--- src/rtl/mult_pkg.sv ---
// Shared multiplier datapath constants.
// Used by the compressor array and the final carry-propagate stage.
package mult_pkg;

    localparam int PROD_W = 16;

    typedef struct packed {
        logic v;
        logic c;
    } slot_flags_t;

endpackage

--- src/rtl/cpa_half.sv ---
// H-bit ripple adder with carry-in and carry-out.
// Combinational; synthesis maps it to the fastest adder available.
module cpa_half #(
    parameter int H = 8
) (
    input  logic [H-1:0] a,
    input  logic [H-1:0] b,
    input  logic         cin,
    output logic [H-1:0] s,
    output logic         cout
);

    logic [H:0] full;

    always_comb begin
        full = {1'b0, a} + {1'b0, b} + {{H{1'b0}}, cin};
    end

    assign s    = full[H-1:0];
    assign cout = full[H];

endmodule

--- src/rtl/cpa_stage.sv ---
// Two-slot pipelined carry-propagate adder resolving sum/carry vectors.
// Low half resolved in S1, high half plus mid carry resolved into S2.
module cpa_stage
    import mult_pkg::*;
#(
    parameter int W = PROD_W
) (
    input  logic         clk,
    input  logic         rst,
    input  logic         in_valid,
    output logic         in_ready,
    input  logic [W-1:0] in_sum,
    input  logic [W-1:0] in_carry,
    output logic         out_valid,
    input  logic         out_ready,
    output logic [W-1:0] out_p,
    output logic         out_ovf
);

    localparam int H = W / 2;

    logic         s1_v_q, s1_v_d;
    logic [H-1:0] lo_q, lo_d;
    logic         cmid_q, cmid_d;
    logic [H-1:0] sum_hi_q, sum_hi_d;
    logic [H-1:0] carry_hi_q, carry_hi_d;

    logic         s2_v_q, s2_v_d;
    logic [W-1:0] p_q, p_d;
    logic         ovf_q, ovf_d;

    logic         s2_adv;
    logic         s1_adv;
    logic         accept;

    logic [H-1:0] lo_s;
    logic         lo_c;
    logic [H-1:0] hi_s;
    logic         hi_c;

    cpa_half #(.H(H)) u_lo (
        .a    (in_sum[H-1:0]),
        .b    (in_carry[H-1:0]),
        .cin  (1'b0),
        .s    (lo_s),
        .cout (lo_c)
    );

    cpa_half #(.H(H)) u_hi (
        .a    (sum_hi_q),
        .b    (carry_hi_q),
        .cin  (cmid_q),
        .s    (hi_s),
        .cout (hi_c)
    );

    // Only out_ready reaches in_ready combinationally.
    always_comb begin
        s2_adv   = !s2_v_q || out_ready;
        s1_adv   = !s1_v_q || s2_adv;
        in_ready = s1_adv && !rst;
        accept   = in_valid && in_ready;
    end

    always_comb begin
        s1_v_d     = s1_v_q;
        lo_d       = lo_q;
        cmid_d     = cmid_q;
        sum_hi_d   = sum_hi_q;
        carry_hi_d = carry_hi_q;
        s2_v_d     = s2_v_q;
        p_d        = p_q;
        ovf_d      = ovf_q;

        if (s1_adv) begin
            s1_v_d = accept;
            if (accept) begin
                lo_d       = lo_s;
                cmid_d     = lo_c;
                sum_hi_d   = in_sum[W-1:H];
                carry_hi_d = in_carry[W-1:H];
            end
        end

        if (s2_adv) begin
            s2_v_d = s1_v_q;
            if (s1_v_q) begin
                p_d   = {hi_s, lo_q};
                ovf_d = hi_c;
            end
        end
    end

    always_ff @(posedge clk) begin
        if (rst) begin
            s1_v_q     <= 1'b0;
            lo_q       <= '0;
            cmid_q     <= 1'b0;
            sum_hi_q   <= '0;
            carry_hi_q <= '0;
            s2_v_q     <= 1'b0;
            p_q        <= '0;
            ovf_q      <= 1'b0;
        end else begin
            s1_v_q     <= s1_v_d;
            lo_q       <= lo_d;
            cmid_q     <= cmid_d;
            sum_hi_q   <= sum_hi_d;
            carry_hi_q <= carry_hi_d;
            s2_v_q     <= s2_v_d;
            p_q        <= p_d;
            ovf_q      <= ovf_d;
        end
    end

    assign out_valid = s2_v_q;
    assign out_p     = p_q;
    assign out_ovf   = ovf_q;

endmodule
--- config.mk ---
export PLATFORM = asap7
export DESIGN_NAME = cpa_stage
export DESIGN_NICKNAME = d
export VERILOG_FILES = /design/src/rtl/mult_pkg.sv /design/src/rtl/cpa_half.sv /design/src/rtl/cpa_stage.sv
export SDC_FILE = /design/constraint.sdc
export NUM_CORES = 1
export LEC_CHECK = 0
export ABC_CLOCK_PERIOD_IN_PS = 300
export BUFFER_PORTS_ARGS = -buffer_cell BUFx3_ASAP7_75t_R
export CAP_MARGIN = 30
export CORE_MARGIN = 1.5
export CORE_UTILIZATION = 30
export CORNER = BC
export CTS_CLUSTER_DIAMETER = 25
export CTS_CLUSTER_SIZE = 14
export DETAILED_ROUTE_END_ITERATION = 8
export PLACE_DENSITY = 0.55
export SYNTH_ARGS = -nofsm -noshare
export SYNTH_HDL_FRONTEND = slang
export SYNTH_SLANG_ARGS = --single-unit
export TNS_END_PERCENT = 30
--- constraint.sdc ---
# times in ps, capacitances in fF
create_clock -name clk -period 300 [get_ports clk]
set_input_delay 15 -clock clk [delete_from_list [all_inputs] [get_ports clk]]
set_output_delay 15 -clock clk [all_outputs]
set_load 2 [all_outputs]
==> results of run 1 <==
## synth_stat cells
cell,n
BUFx6f,1
BUFx2,9
AND4x1,1
OR3x1,7
XNOR2x2,16
MAJx2,14
AND2x2,3
BUFx3,2
AND2x4,1
FAx1,3
OA211x2,17
OA22x2,1
AO221x1,1
AO21x1,12
XOR2x2,9
NOR2x1,5
DFFHQNx1,44
OAI21x1,19
OA21x2,15
AO32x1,1
NAND2x1,16
AND3x1,6
AOI21x1,7
AOI211x1,2
INVx1,31
OR2x2,5
## stage by stage
stage / util [%] / hold WS (ps)
floorplan: - / 16.7
global placement: 37.0 / 30.4
detailed placement: 37.0 / 30.3
CTS: 40.1 / 0.679
global route: 40.1 / 0.0539
finish: 40.1 / 2.36
## worst max-delay path by stage
stage / start / slack (ps) / to / cells past startpoint
2_1_floorplan: sum_hi_q[0] / 69 / out_ovf / 10
6_report: sum_hi_q[0] / 56 / out_ovf / 10
4_1_cts: sum_hi_q[0] / 56 / out_ovf / 10
3_5_place_dp: sum_hi_q[0] / 64 / out_ovf / 10
3_3_place_gp: sum_hi_q[0] / 65 / out_ovf / 10
5_1_grt: sum_hi_q[0] / 49 / out_ovf / 10
## flip-flops by register name (all words and copies together) (netlist names)
register	flops
carry_hi_q	8
cmid_q	1
lo_q	8
out_ovf	1
out_p	16
out_valid	1
s1_v_q	1
sum_hi_q	8
## cell type report
type	instances	area share, %
tap	76	5.09
clock buffer	7	1.37
inverter	31	3.12
timing repair buffer	94	17.7
multi-input combinational	161	43.1
clock inverter	1	0.168
sequential	44	29.5
## cells by family (layout without fill, tap and decap cells)
kind of cell,Yosys count,in the layout
buf+inv,43,133
compound gates,75,75
fa+ha+maj,17,17
xor+xnor,25,25
flops,44,44
simple gates,44,44
## where the power goes
part           total [mW]  switching [mW]  internal, mW
clock               0.113          0.0725        0.0405
combinational       0.177          0.0705         0.107
sequential          0.264          0.0178         0.246
## worst reg2reg max path: cells and delay by family, from the launching register on
family	cells	stage delay [ps]
adders and majority gates	6	132
DFF	1	38
AOI/OAI and AO/OA	2	33
buffers and inverters	2	29
## repair_timing
| action | 4_1_cts | 5_1_grt |
|---|---|---|
| hold buffers | 36 | 0 |
| gates resized for setup | 0 | 0 |
| hold endpoints to repair | 18 | 0 |
| endpoints found under the setup margin | 0 | 0 |
## routing by layer
metal	up-vias	track usage [%]
M1	1000	-
M2	1153	8.93
M3	86	6.80
M4	37	1.69
M5	0	2.36
M6	0	0
M7	-	0
==> summary.md, run 1 <==
| Metric | Value |
|---|---|
| Cell family with most CP delay | `adder cells` |
| Worst hold endpoint | `cmid_q` |
| Post-CTS setup buffer count | `0` |
| Average wire per standard cell | `1.41 um` |
| Number of instances in the placed design | `370` |
| Tightest Pin Transition | `roughly 87 ps` |
| Dpl hpwl | `484 um` |
| TNS Setup | `0 ps` |
| CORE AREA | `109 um^2` |
| DR iter-0 viols | `33` |
| Post-layout total power | `555 uW` |
| Post-route worst setup slack | `56.2 ps` |
| Final WL | `582 um` |
| #FFs+latches synth | `44` |
| Main combinational cell family by area after synthesis | `compound AO/OA/AOI/OAI gates` |
| Grt ovf | `0` |
| Critical path class | `reg2reg` |
| Max-slew headroom | `a little over 70%` |
| DR pass1 iterations | `3` |
| RSZ-0062 raised after global routing | `false` |
| Final Skew | `3.25 ps` |
| Critical-path cell list | `INVx1 -> FAx1 -> INVx1 -> FAx1 -> MAJx2 -> MAJx2 -> MAJx2 -> MAJx2 -> OA211x2 -> AOI211x1` |
| Highest Clock Rate | `between 4 and 5 GHz` |
| H-tree levels | `2` |
| Hold Crit Start | `in_sum[7]` |
| Hold Crit Class | `in2reg` |
| CTS tree | `built` |
| Final period utilization | `81.3%` |
| Fin area | `43.5 um^2` |
| Most frequent cells in the layout | `BUFx3, DFFHQNx1, BUFx2` |
| Area contributors post-synth | `DFFHQNx1, XNOR2x2, OAI21x1` |
| Sequential element share of the synthesized area | `37.8%` |
| DRC viols | `0` |
| Root Driver | `BUFx2` |
| Die W | `13.6 um` |
| Top sig layer | `M5` |
| Max cap viols | `0` |
| Worst path buffer plus inverter count | `2` |
| Cell depth of the worst min-delay path | `3` |
| Synthesized area | `33.9 um^2` |
| Fill cells | `between 500 and 600` |
| Initial core utilization | `31.2%` |
| Syn. warnings | `1` |
| Largest area contributor in the netlist | `DFFHQNx1` |
| Largest net degree at the start of global routing | `25` |
| Cell Area, Placed | `between 40 and 50 um^2` |
| Post-Syn Nets | `287` |
| Minimum clock period | `between 200 and 250 ps` |
| CP Launch Type | `flop` |
| M3 wire length | `approximately 240 um` |
| Routed Antenna Nets | `0` |
| Clock tree buffer depth | `2` |
| Full die area | `186 um^2` |
| Clock slew seen by the registers of the worst setup and hold paths | `28 ps` |
| Required time of the critical path | `329 ps` |
| Site row count | `38` |
| All-layer global routing usage | `under 10%` |
| Status | `finished clean` |
| Worst reg2reg setup slack | `56 ps` |
| XOR/XNOR share of the synthesized area | `roughly an eighth` |
| Final nets | `between 300 and 400` |
| Synth top area share | `approximately 38%` |
| Register area | `12.8 um^2` |
| Kind of end point of the critical path | `flop` |
| Sink Count | `44` |
| Worst-skew pair later-pin latency | `between 40 and 50 ps` |
| Synth unique cells | `26` |
| Commonest non-fill, non-tap cell in the layout | `BUFx3` |
| Antenna diodes | `0` |
| Simple-Gate Fraction of Synth Area | `11.6%` |
| First-pass GRT wire length | `961 um` |
| Hold Vio Cnt, Final | `0` |
| Die Ht | `13.6 um` |
| Vias per cell | `5.50` |
| Routed wl M4 | `49 um` |
| CP max-delay cell | `DFFHQNx1` |
| Number of cells on the worst reg-to-reg path | `10` |
| Power Dens Cells | `~13000 nW/um^2` |
| Fin cells | `414` |
| CP peak stage delay | `38 ps` |
| Max Slew Vio Count | `0` |
| Launch point of the worst reg-to-reg path | `sum_hi_q[0]` |
| Mean post-synth cell area | `0.137 um^2` |
| Share of layout cells above drive strength 1 | `54.1%` |
| Worst VDD drop | `2.97 mV` |
| Post-synthesis compound-gate area fraction | `24.6%` |
| FF-to-FF End | `out_ovf` |
| CTS Buf Count | `5` |
| Dpl ws | `63.5 ps` |
| Multi-input combinational cell area | `~19 um^2` |
| Number of global-route vias before repair | `2231` |
| Final GP Congestion | `0.509` |
| CP Data Arrival Time | `273 ps` |
| Ports | `55` |
| Post-synthesis adder-cell area fraction | `a little over 7%` |
| Most used cell, CP | `MAJx2` |
| Final setup fails | `0` |
| Via count | `approximately 2300` |
| P&R area growth vs syn | `28.3%` |
| Post-Syn Instances | `248` |
| CP max FO | `2` |
| Port bufs | `between 50 and 60` |
| M2 wire length | `248 um` |
| Leakage power | `about 28 nW` |
No activity file was read; power rests on OpenSTA's default activity.
==> run 2: changes to the inputs <==
Settings changed: ABC_AREA set to 1, ABC_CLOCK_PERIOD_IN_PS 300 to 245, PLACE_DENSITY 0.55 to 0.54.
Clock period 300 ps to 245 ps, I/O delays scaled along.
==> summary.md, run 2 <==
| Metric | Value |
|---|---|
| P&R area growth vs syn | `27.9% (was 28.3%)` |
| CP Launch Type | `flop (unchanged)` |
| First-pass GRT wire length | `1130 um (was 961 um)` |
| Mean post-synth cell area | `0.128 um^2 (was 0.137 um^2)` |
| #FFs+latches synth | `44 (unchanged)` |
| Most used cell, CP | `INVx1 (was MAJx2)` |
| Required time of the critical path | `278 ps (was 329 ps)` |
| Launch point of the worst reg-to-reg path | `sum_hi_q[0] (unchanged)` |
| Post-Syn Nets | `317 (was 287)` |
| Power Dens Cells | `14900 nW/um^2 (was 12700 nW/um^2)` |
| Critical Path Sink | `out_p[14] (was out_ovf)` |
| Via count | `2452 (was 2276)` |
| Post-layout total power | `676 uW (was 555 uW)` |
| Post-synthesis compound-gate area fraction | `28.9% (was 24.6%)` |
| Synthesized area | `35.5 um^2 (was 33.9 um^2)` |
| Synth top area share | `36.2% (was 37.8%)` |
| WHS | `1.23 ps (was 2.36 ps)` |
| DR pass1 iterations | `2 (was 3)` |
| Worst VDD drop | `3.88 mV (was 2.97 mV)` |
| CP peak stage delay | `38 ps (about the same)` |
| Grt ovf | `0 (unchanged)` |
| All-layer global routing usage | `4.37% (was 3.99%)` |
| Max cap viols | `0 (unchanged)` |
| Final GP Congestion | `0.492 (was 0.509)` |
| Share of layout cells above drive strength 1 | `44.9% (was 54.1%)` |
| Syn. warnings | `1 (unchanged)` |
| CP max-delay cell | `DFFHQNx1 (unchanged)` |
| Port bufs | `54 (unchanged)` |
| Synth unique cells | `29 (was 26)` |
| Minimum clock period | `203 ps (was 244 ps)` |
| DRC viols | `0 (unchanged)` |
| TNS Setup | `0 ps (unchanged)` |
| H-tree levels | `2 (unchanged)` |
| Dpl hpwl | `507 um (was 484 um)` |
| Top cells by count, synth | `INVx1, DFFHQNx1, AOI21x1, NAND2x1, OA21x2 (was DFFHQNx1, INVx1, OAI21x1, OA211x2)` |
| Kind of end point of the critical path | `flop (unchanged)` |
| Flip-flop count of the largest register after layout | `16 (unchanged)` |
| Ports | `55 (unchanged)` |
| Hold Crit Class | `in2reg (unchanged)` |
| Worst-skew pair later-pin latency | `43 ps (was 41 ps)` |
| Final Skew | `2.78 ps (was 3.25 ps)` |
| Leakage power | `27.5 nW (was 27.7 nW)` |
| Site row count | `39 (was 38)` |
| Post-Syn Instances | `278 (was 248)` |
| CTS Buf Count | `5 (unchanged)` |
| Critical-path cell list | `INVx1 -> FAx1 -> INVx1 -> FAx1 -> INVx1 -> NAND3x1 -> NAND2x1 -> XOR2x2 -> AOI21x1 (was INVx1 -> FAx1 -> INVx1 -> FAx1 -> MAJx2 -> MAJx2 -> MAJx2 -> MAJx2 -> OA211x2 -> AOI211x1)` |
| Asr flop ratio synth | `0% (unchanged)` |
| Largest area contributor in the netlist | `DFFHQNx1 (unchanged)` |
| Final WL | `647 um (was 582 um)` |
| Max Slew Vio Count | `0 (unchanged)` |
| CP Data Arrival Time | `236 ps (was 273 ps)` |
| Cell Area, Placed | `41.8 um^2 (was 40.2 um^2)` |
| Antenna diodes | `0 (unchanged)` |
| FF-to-FF End | `out_p[14] (was out_ovf)` |
| Final Util | `39.7% (was 40.1%)` |
| Critical Path Start | `sum_hi_q[0] (unchanged)` |
| Die W | `13.9 um (was 13.6 um)` |
| Worst reg2reg setup slack | `42 ps (was 56 ps)` |
| Sink Count | `44 (unchanged)` |
| Hold Vio Cnt, Final | `0 (unchanged)` |
| DR iter-0 viols | `41 (was 33)` |
| CORE AREA | `114 um^2 (was 109 um^2)` |
| Average wire per standard cell | `1.44 um (was 1.41 um)` |
| Most common cell in the netlist | `INVx1 (was DFFHQNx1)` |
| Die Ht | `13.9 um (was 13.6 um)` |
| XOR/XNOR share of the synthesized area | `7.68% (was 11.8%)` |
| # resized after CTS | `0 (unchanged)` |
| Number of cells on the worst reg-to-reg path | `9 (was 10)` |
| Predominant post-synthesis flop cell | `DFFHQNx1 (unchanged)` |
| Root Driver | `BUFx4 (was BUFx2)` |
| Routed Antenna Nets | `0 (unchanged)` |
| Number of global-route vias before repair | `2510 (was 2231)` |
| Initial core utilization | `31.1% (was 31.2%)` |
| Highest Clock Rate | `4.93 GHz (was 4.10 GHz)` |
| Vias per cell | `5.47 (was 5.50)` |
| Final period utilization | `82.8% (was 81.3%)` |
| Fin area | `45.4 um^2 (was 43.5 um^2)` |
| Tightest Pin Transition | `67.6 ps (was 87.3 ps)` |
| Post-synthesis adder-cell area fraction | `2.47% (was 7.23%)` |
| Most frequent cells in the layout | `INVx1, BUFx3, DFFHQNx1 (was BUFx3, DFFHQNx1, BUFx2)` |
| RSZ-0062 raised after global routing | `false (unchanged)` |
| Full die area | `193 um^2 (was 186 um^2)` |
| Final setup fails | `0 (unchanged)` |
| Final nets | `409 (was 376)` |
| Simple-Gate Fraction of Synth Area | `15.8% (was 11.6%)` |
| CP max FO | `2 (unchanged)` |
| Area contributors post-synth | `DFFHQNx1, AOI21x1, INVx1 (was DFFHQNx1, XNOR2x2, OAI21x1)` |
| Status | `finished clean (unchanged)` |
| CTS tree | `built (unchanged)` |
| Largest net degree at the start of global routing | `26 (was 25)` |
| Critical path class | `reg2reg (unchanged)` |
| Clock slew seen by the registers of the worst setup and hold paths | `19 ps (was 28 ps)` |
| Max-slew headroom | `78.9% (was 72.7%)` |
| Clock tree buffer depth | `2 (unchanged)` |
| Main combinational cell family by area after synthesis | `compound AO/OA/AOI/OAI gates (unchanged)` |
| Sequential element share of the synthesized area | `36.2% (was 37.8%)` |
## run 2: cell type report
class	count	area, um^2
fill	622	68.9
multi-input combinational	171	19.5
sequential	44	12.8
timing repair buffer	92	7.49
inverter	56	2.51
tap	78	2.27
clock buffer	7	0.816
## run 2: kinds of logic after synthesis
family | Yosys count
buffers and inverters | 63
DFF | 44
adders and majority gates | 5
and+or+nand+nor | 58
xor gates and xnor gates | 17
AOI/OAI and AO/OA | 91
## run 2: metal layers
| metal | GRT usage [%] | wire length [um] | vias to the layer above | part of all wire [%] |
|---|---|---|---|---|
| M7 | 0 | 0 | - | 0 |
| M6 | 0 | 0 | 0 | 0 |
| M5 | 1.84 | 36 | 0 | 5.6 |
| M4 | 1.59 | 39 | 32 | 6.0 |
| M3 | 8.14 | 286 | 82 | 44 |
| M2 | 9.88 | 284 | 1274 | 44 |
| M1 | - | - | 1064 | - |
## run 2: metrics by stage
stage / setup WS (ps) / instances
global route: 30.0 / 448
floorplan: 50.6 / 278
finish: 42.1 / 448
global placement: 44.6 / 403
CTS: 41.1 / 448
detailed placement: 41.6 / 403
## run 2: timing repair
action	4_1_cts	5_1_grt
setup buffers	0	0
hold buffers	38	0
hold endpoints to repair	21	0
## run 2: worst max-delay path, delay by kind of cell (launching register included)
kind                       cells  cell delay [ps]
adders and majority gates      2               50
buffers and inverters          3               44
DFF                            1               38
and+or+nand+nor                2               30
xor gates and xnor gates       1               22
AOI/OAI and AO/OA              1                8
## run 2: worst min-delay path by stage
stage / start / end / slack, ps / cells past startpoint
4_1_cts: in_carry[0] / lo_q[0] / 0.3 / 3
3_5_place_dp: in_sum[13] / sum_hi_q[5] / 27 / 2
2_1_floorplan: in_carry[14] / carry_hi_q[6] / 16 / 1
6_report: in_carry[0] / lo_q[0] / 1 / 3
5_1_grt: in_carry[0] / lo_q[0] / 0.3 / 3
3_3_place_gp: in_sum[13] / sum_hi_q[5] / 27 / 2
## run 2: power by group
group | internal [mW] | total [mW] | switching, mW | leakage [nW]
Combinational | 0.103 | 0.195 | 0.0922 | 19.8
Clock | 0.0818 | 0.168 | 0.0861 | 0.652
Sequential | 0.298 | 0.313 | 0.0149 | 7.10
==> run 3: changes to the inputs <==
Settings changed: ABC_AREA 1 to 0, ABC_CLOCK_PERIOD_IN_PS 245 to 210, PLACE_DENSITY 0.54 to 0.55.
Clock period 245 ps to 210 ps, I/O delays scaled along.
==> summary.md, run 3 (same netlist as run 1, synthesis figures left out) <==
| Metric | Value |
|---|---|
| Status | `complete, but fails checks (was finished clean)` |
| Failing checks | `setup timing` |
| Final WL | `606 um (was 647 um)` |
| Die Ht | `13.6 um (was 13.9 um)` |
| Via count | `2337 (was 2452)` |
| Fin area | `44.1 um^2 (was 45.4 um^2)` |
| Tightest Pin Transition | `69.0 ps (was 67.6 ps)` |
| H-tree levels | `2 (unchanged)` |
| Final nets | `385 (was 409)` |
| Critical path class | `reg2reg (unchanged)` |
| GR Util M2 | `9.28% (was 9.88%)` |
| Max-slew headroom | `78.4% (was 78.9%)` |
| Leakage power | `28.5 nW (was 27.5 nW)` |
| Root Driver | `BUFx2 (was BUFx4)` |
| Kind of end point of the critical path | `flop (unchanged)` |
| GR Util M3 | `7.10% (was 8.14%)` |
| CORE AREA | `109 um^2 (was 114 um^2)` |
| Post-route worst setup slack | `-26.3 ps (was 42.1 ps)` |
| Max cap viols | `0 (unchanged)` |
| Clock slew seen by the registers of the worst setup and hold paths | `29 ps (was 19 ps)` |
| DRC viols | `0 (unchanged)` |
| CP Launch Type | `flop (unchanged)` |
| Die W | `13.6 um (was 13.9 um)` |
| Routed Antenna Nets | `0 (unchanged)` |
| Cell Area, Placed | `40.8 um^2 (was 41.8 um^2)` |
| Hold Vio Cnt, Final | `0 (unchanged)` |
| Initial core utilization | `31.2% (was 31.1%)` |
| Final Skew | `4.22 ps (was 2.78 ps)` |
| Minimum clock period | `236 ps (was 203 ps)` |
| All-layer global routing usage | `4.10% (was 4.37%)` |
| Final GP Congestion | `0.518 (was 0.492)` |
| Vias per cell | `5.55 (was 5.47)` |
| Required time of the critical path | `237 ps (was 278 ps)` |
| Cell depth of the worst min-delay path | `4 (was 3)` |
| DR iter-0 viols | `24 (was 41)` |
| Site row count | `38 (was 39)` |
| Number of cells on the worst reg-to-reg path | `10 (was 9)` |
| Clock tree buffer depth | `2 (unchanged)` |
| CTS Buf Count | `5 (unchanged)` |
| Number of global-route vias before repair | `2284 (was 2510)` |
| Share of layout cells above drive strength 1 | `55.9% (was 44.9%)` |
| Port bufs | `54 (unchanged)` |
| Grt ovf | `0 (unchanged)` |
| Ports | `55 (unchanged)` |
| Dpl hpwl | `490 um (was 507 um)` |
| Launch point of the worst reg-to-reg path | `cmid_q (was sum_hi_q[0])` |
| Multi-input combinational cell area | `18.7 um^2 (was 19.5 um^2)` |
| RSZ-0062 raised after global routing | `true (was false)` |
| P&R area growth vs syn | `30.2% (was 27.9%)` |
| Highest Clock Rate | `4.23 GHz (was 4.93 GHz)` |
| CP max FO | `2 (unchanged)` |
| FF-to-FF End | `out_ovf (was out_p[14])` |
| Worst VDD drop | `4.88 mV (was 3.88 mV)` |
| Worst hold endpoint | `carry_hi_q[7] (was lo_q[0])` |
| Power Dens Cells | `17500 nW/um^2 (was 14900 nW/um^2)` |
| Antenna diodes | `0 (unchanged)` |
| Largest net degree at the start of global routing | `39 (was 26)` |
| Sink Count | `44 (unchanged)` |
| DR pass1 iterations | `4 (was 2)` |
| Grt peak-use layer | `M2 (unchanged)` |
| Final setup fails | `3 (was 0)` |
| CTS tree | `built (unchanged)` |
| Fill cells | `576 (was 622)` |
| Register area | `12.8 um^2 (unchanged)` |
| Flip-flop count of the largest register after layout | `16 (unchanged)` |
| Max Slew Vio Count | `0 (unchanged)` |
| Worst-skew pair later-pin latency | `40 ps (was 43 ps)` |
| Final Util | `40.6% (was 39.7%)` |
| Average wire per standard cell | `1.44 um (about the same)` |
| First-pass GRT wire length | `999 um (was 1130 um)` |
| M4 Resource Use GR | `1.26% (was 1.59%)` |
| Most frequent cells in the layout | `BUFx3, DFFHQNx1, BUFx2 (was INVx1, BUFx3, DFFHQNx1)` |
| Worst reg2reg setup slack | `-26 ps (was 42 ps)` |
| Final period utilization | `113% (was 82.8%)` |
| Hold Crit Class | `in2reg (unchanged)` |
| Full die area | `186 um^2 (was 193 um^2)` |
| Hold Crit Start | `in_carry[15] (was in_carry[0])` |
| Commonest non-fill, non-tap cell in the layout | `BUFx3` |
| CP Data Arrival Time | `263 ps (was 236 ps)` |
## run 3: changes by cell type in the layout (fill, tap and decap cells not counted), moves of 10 or more
cell	delta
MAJx2	+12
AOI21x1	-18
NOR2x1	-12
AO22x2	-10
BUFx3	+10
OA211x2	+16
XNOR2x2	+11
INVx1	-26
## run 3: layout make-up
class / instances / share of cell area, %
tap: 76 / 5.02
multi-input combinational: 161 / 42.5
inverter: 31 / 3.17
clock buffer: 5 / 0.826
sequential: 44 / 29.1
clock inverter: 1 / 0.165
timing repair buffer: 103 / 19.3
## run 3: layer usage
metal	up-vias	routed length, um
M2	1205	265
M5	0	44
M7	-	0
M4	33	43
M6	0	0
M1	1016	-
M3	83	253
## run 3: per-stage QoR
stage               total power [mW]  setup TNS [ps]  hold slack [ps]  setup slack [ps]  cells
detailed placement             0.637           -55.2             26.0             -23.3    376
global route                   0.798           -68.6             2.48             -30.7    421
global placement               0.636           -44.5             26.0             -20.6    376
floorplan                      0.578           -41.9             12.2             -21.1    248
CTS                            0.777           -57.6            0.312             -28.3    419
finish                         0.771           -49.3             4.86             -26.3    421
## run 3: report_power, final
part / internal, mW / switching (mW) / leakage (nW)
registers: 0.352 / 0.0246 / 7.06
clock network: 0.0351 / 0.0960 / 0.266
logic: 0.159 / 0.105 / 21.1
total: 0.546 / 0.225 / 28.5
## run 3: what timing repair did
action | 4_1_cts | 5_1_grt
endpoints found under the setup margin | 4 | 4
resized for setup | 2 | 1
pin swaps | 3 | 3
hold buffers | 37 | 1
endpoints found under the hold margin | 19 | 1
setup buffers | 0 | 1
## run 3: worst max path at each step
stage	from	end
after floorplan	sum_hi_q[0]	out_ovf
after global placement	sum_hi_q[0]	out_ovf
after detailed placement	sum_hi_q[0]	out_ovf
after CTS	cmid_q	out_ovf
after global routing	cmid_q	out_ovf
final	cmid_q	out_ovf
## run 3: critical path, stage by stage, from the launching register on
cell      delay, ps
DFFHQNx1         41
INVx2            11
FAx1             19
INVx1            14
FAx1             18
MAJx2            24
MAJx2            21
MAJx2            21
MAJx2            21
OA211x2          23
AOI211x1         10
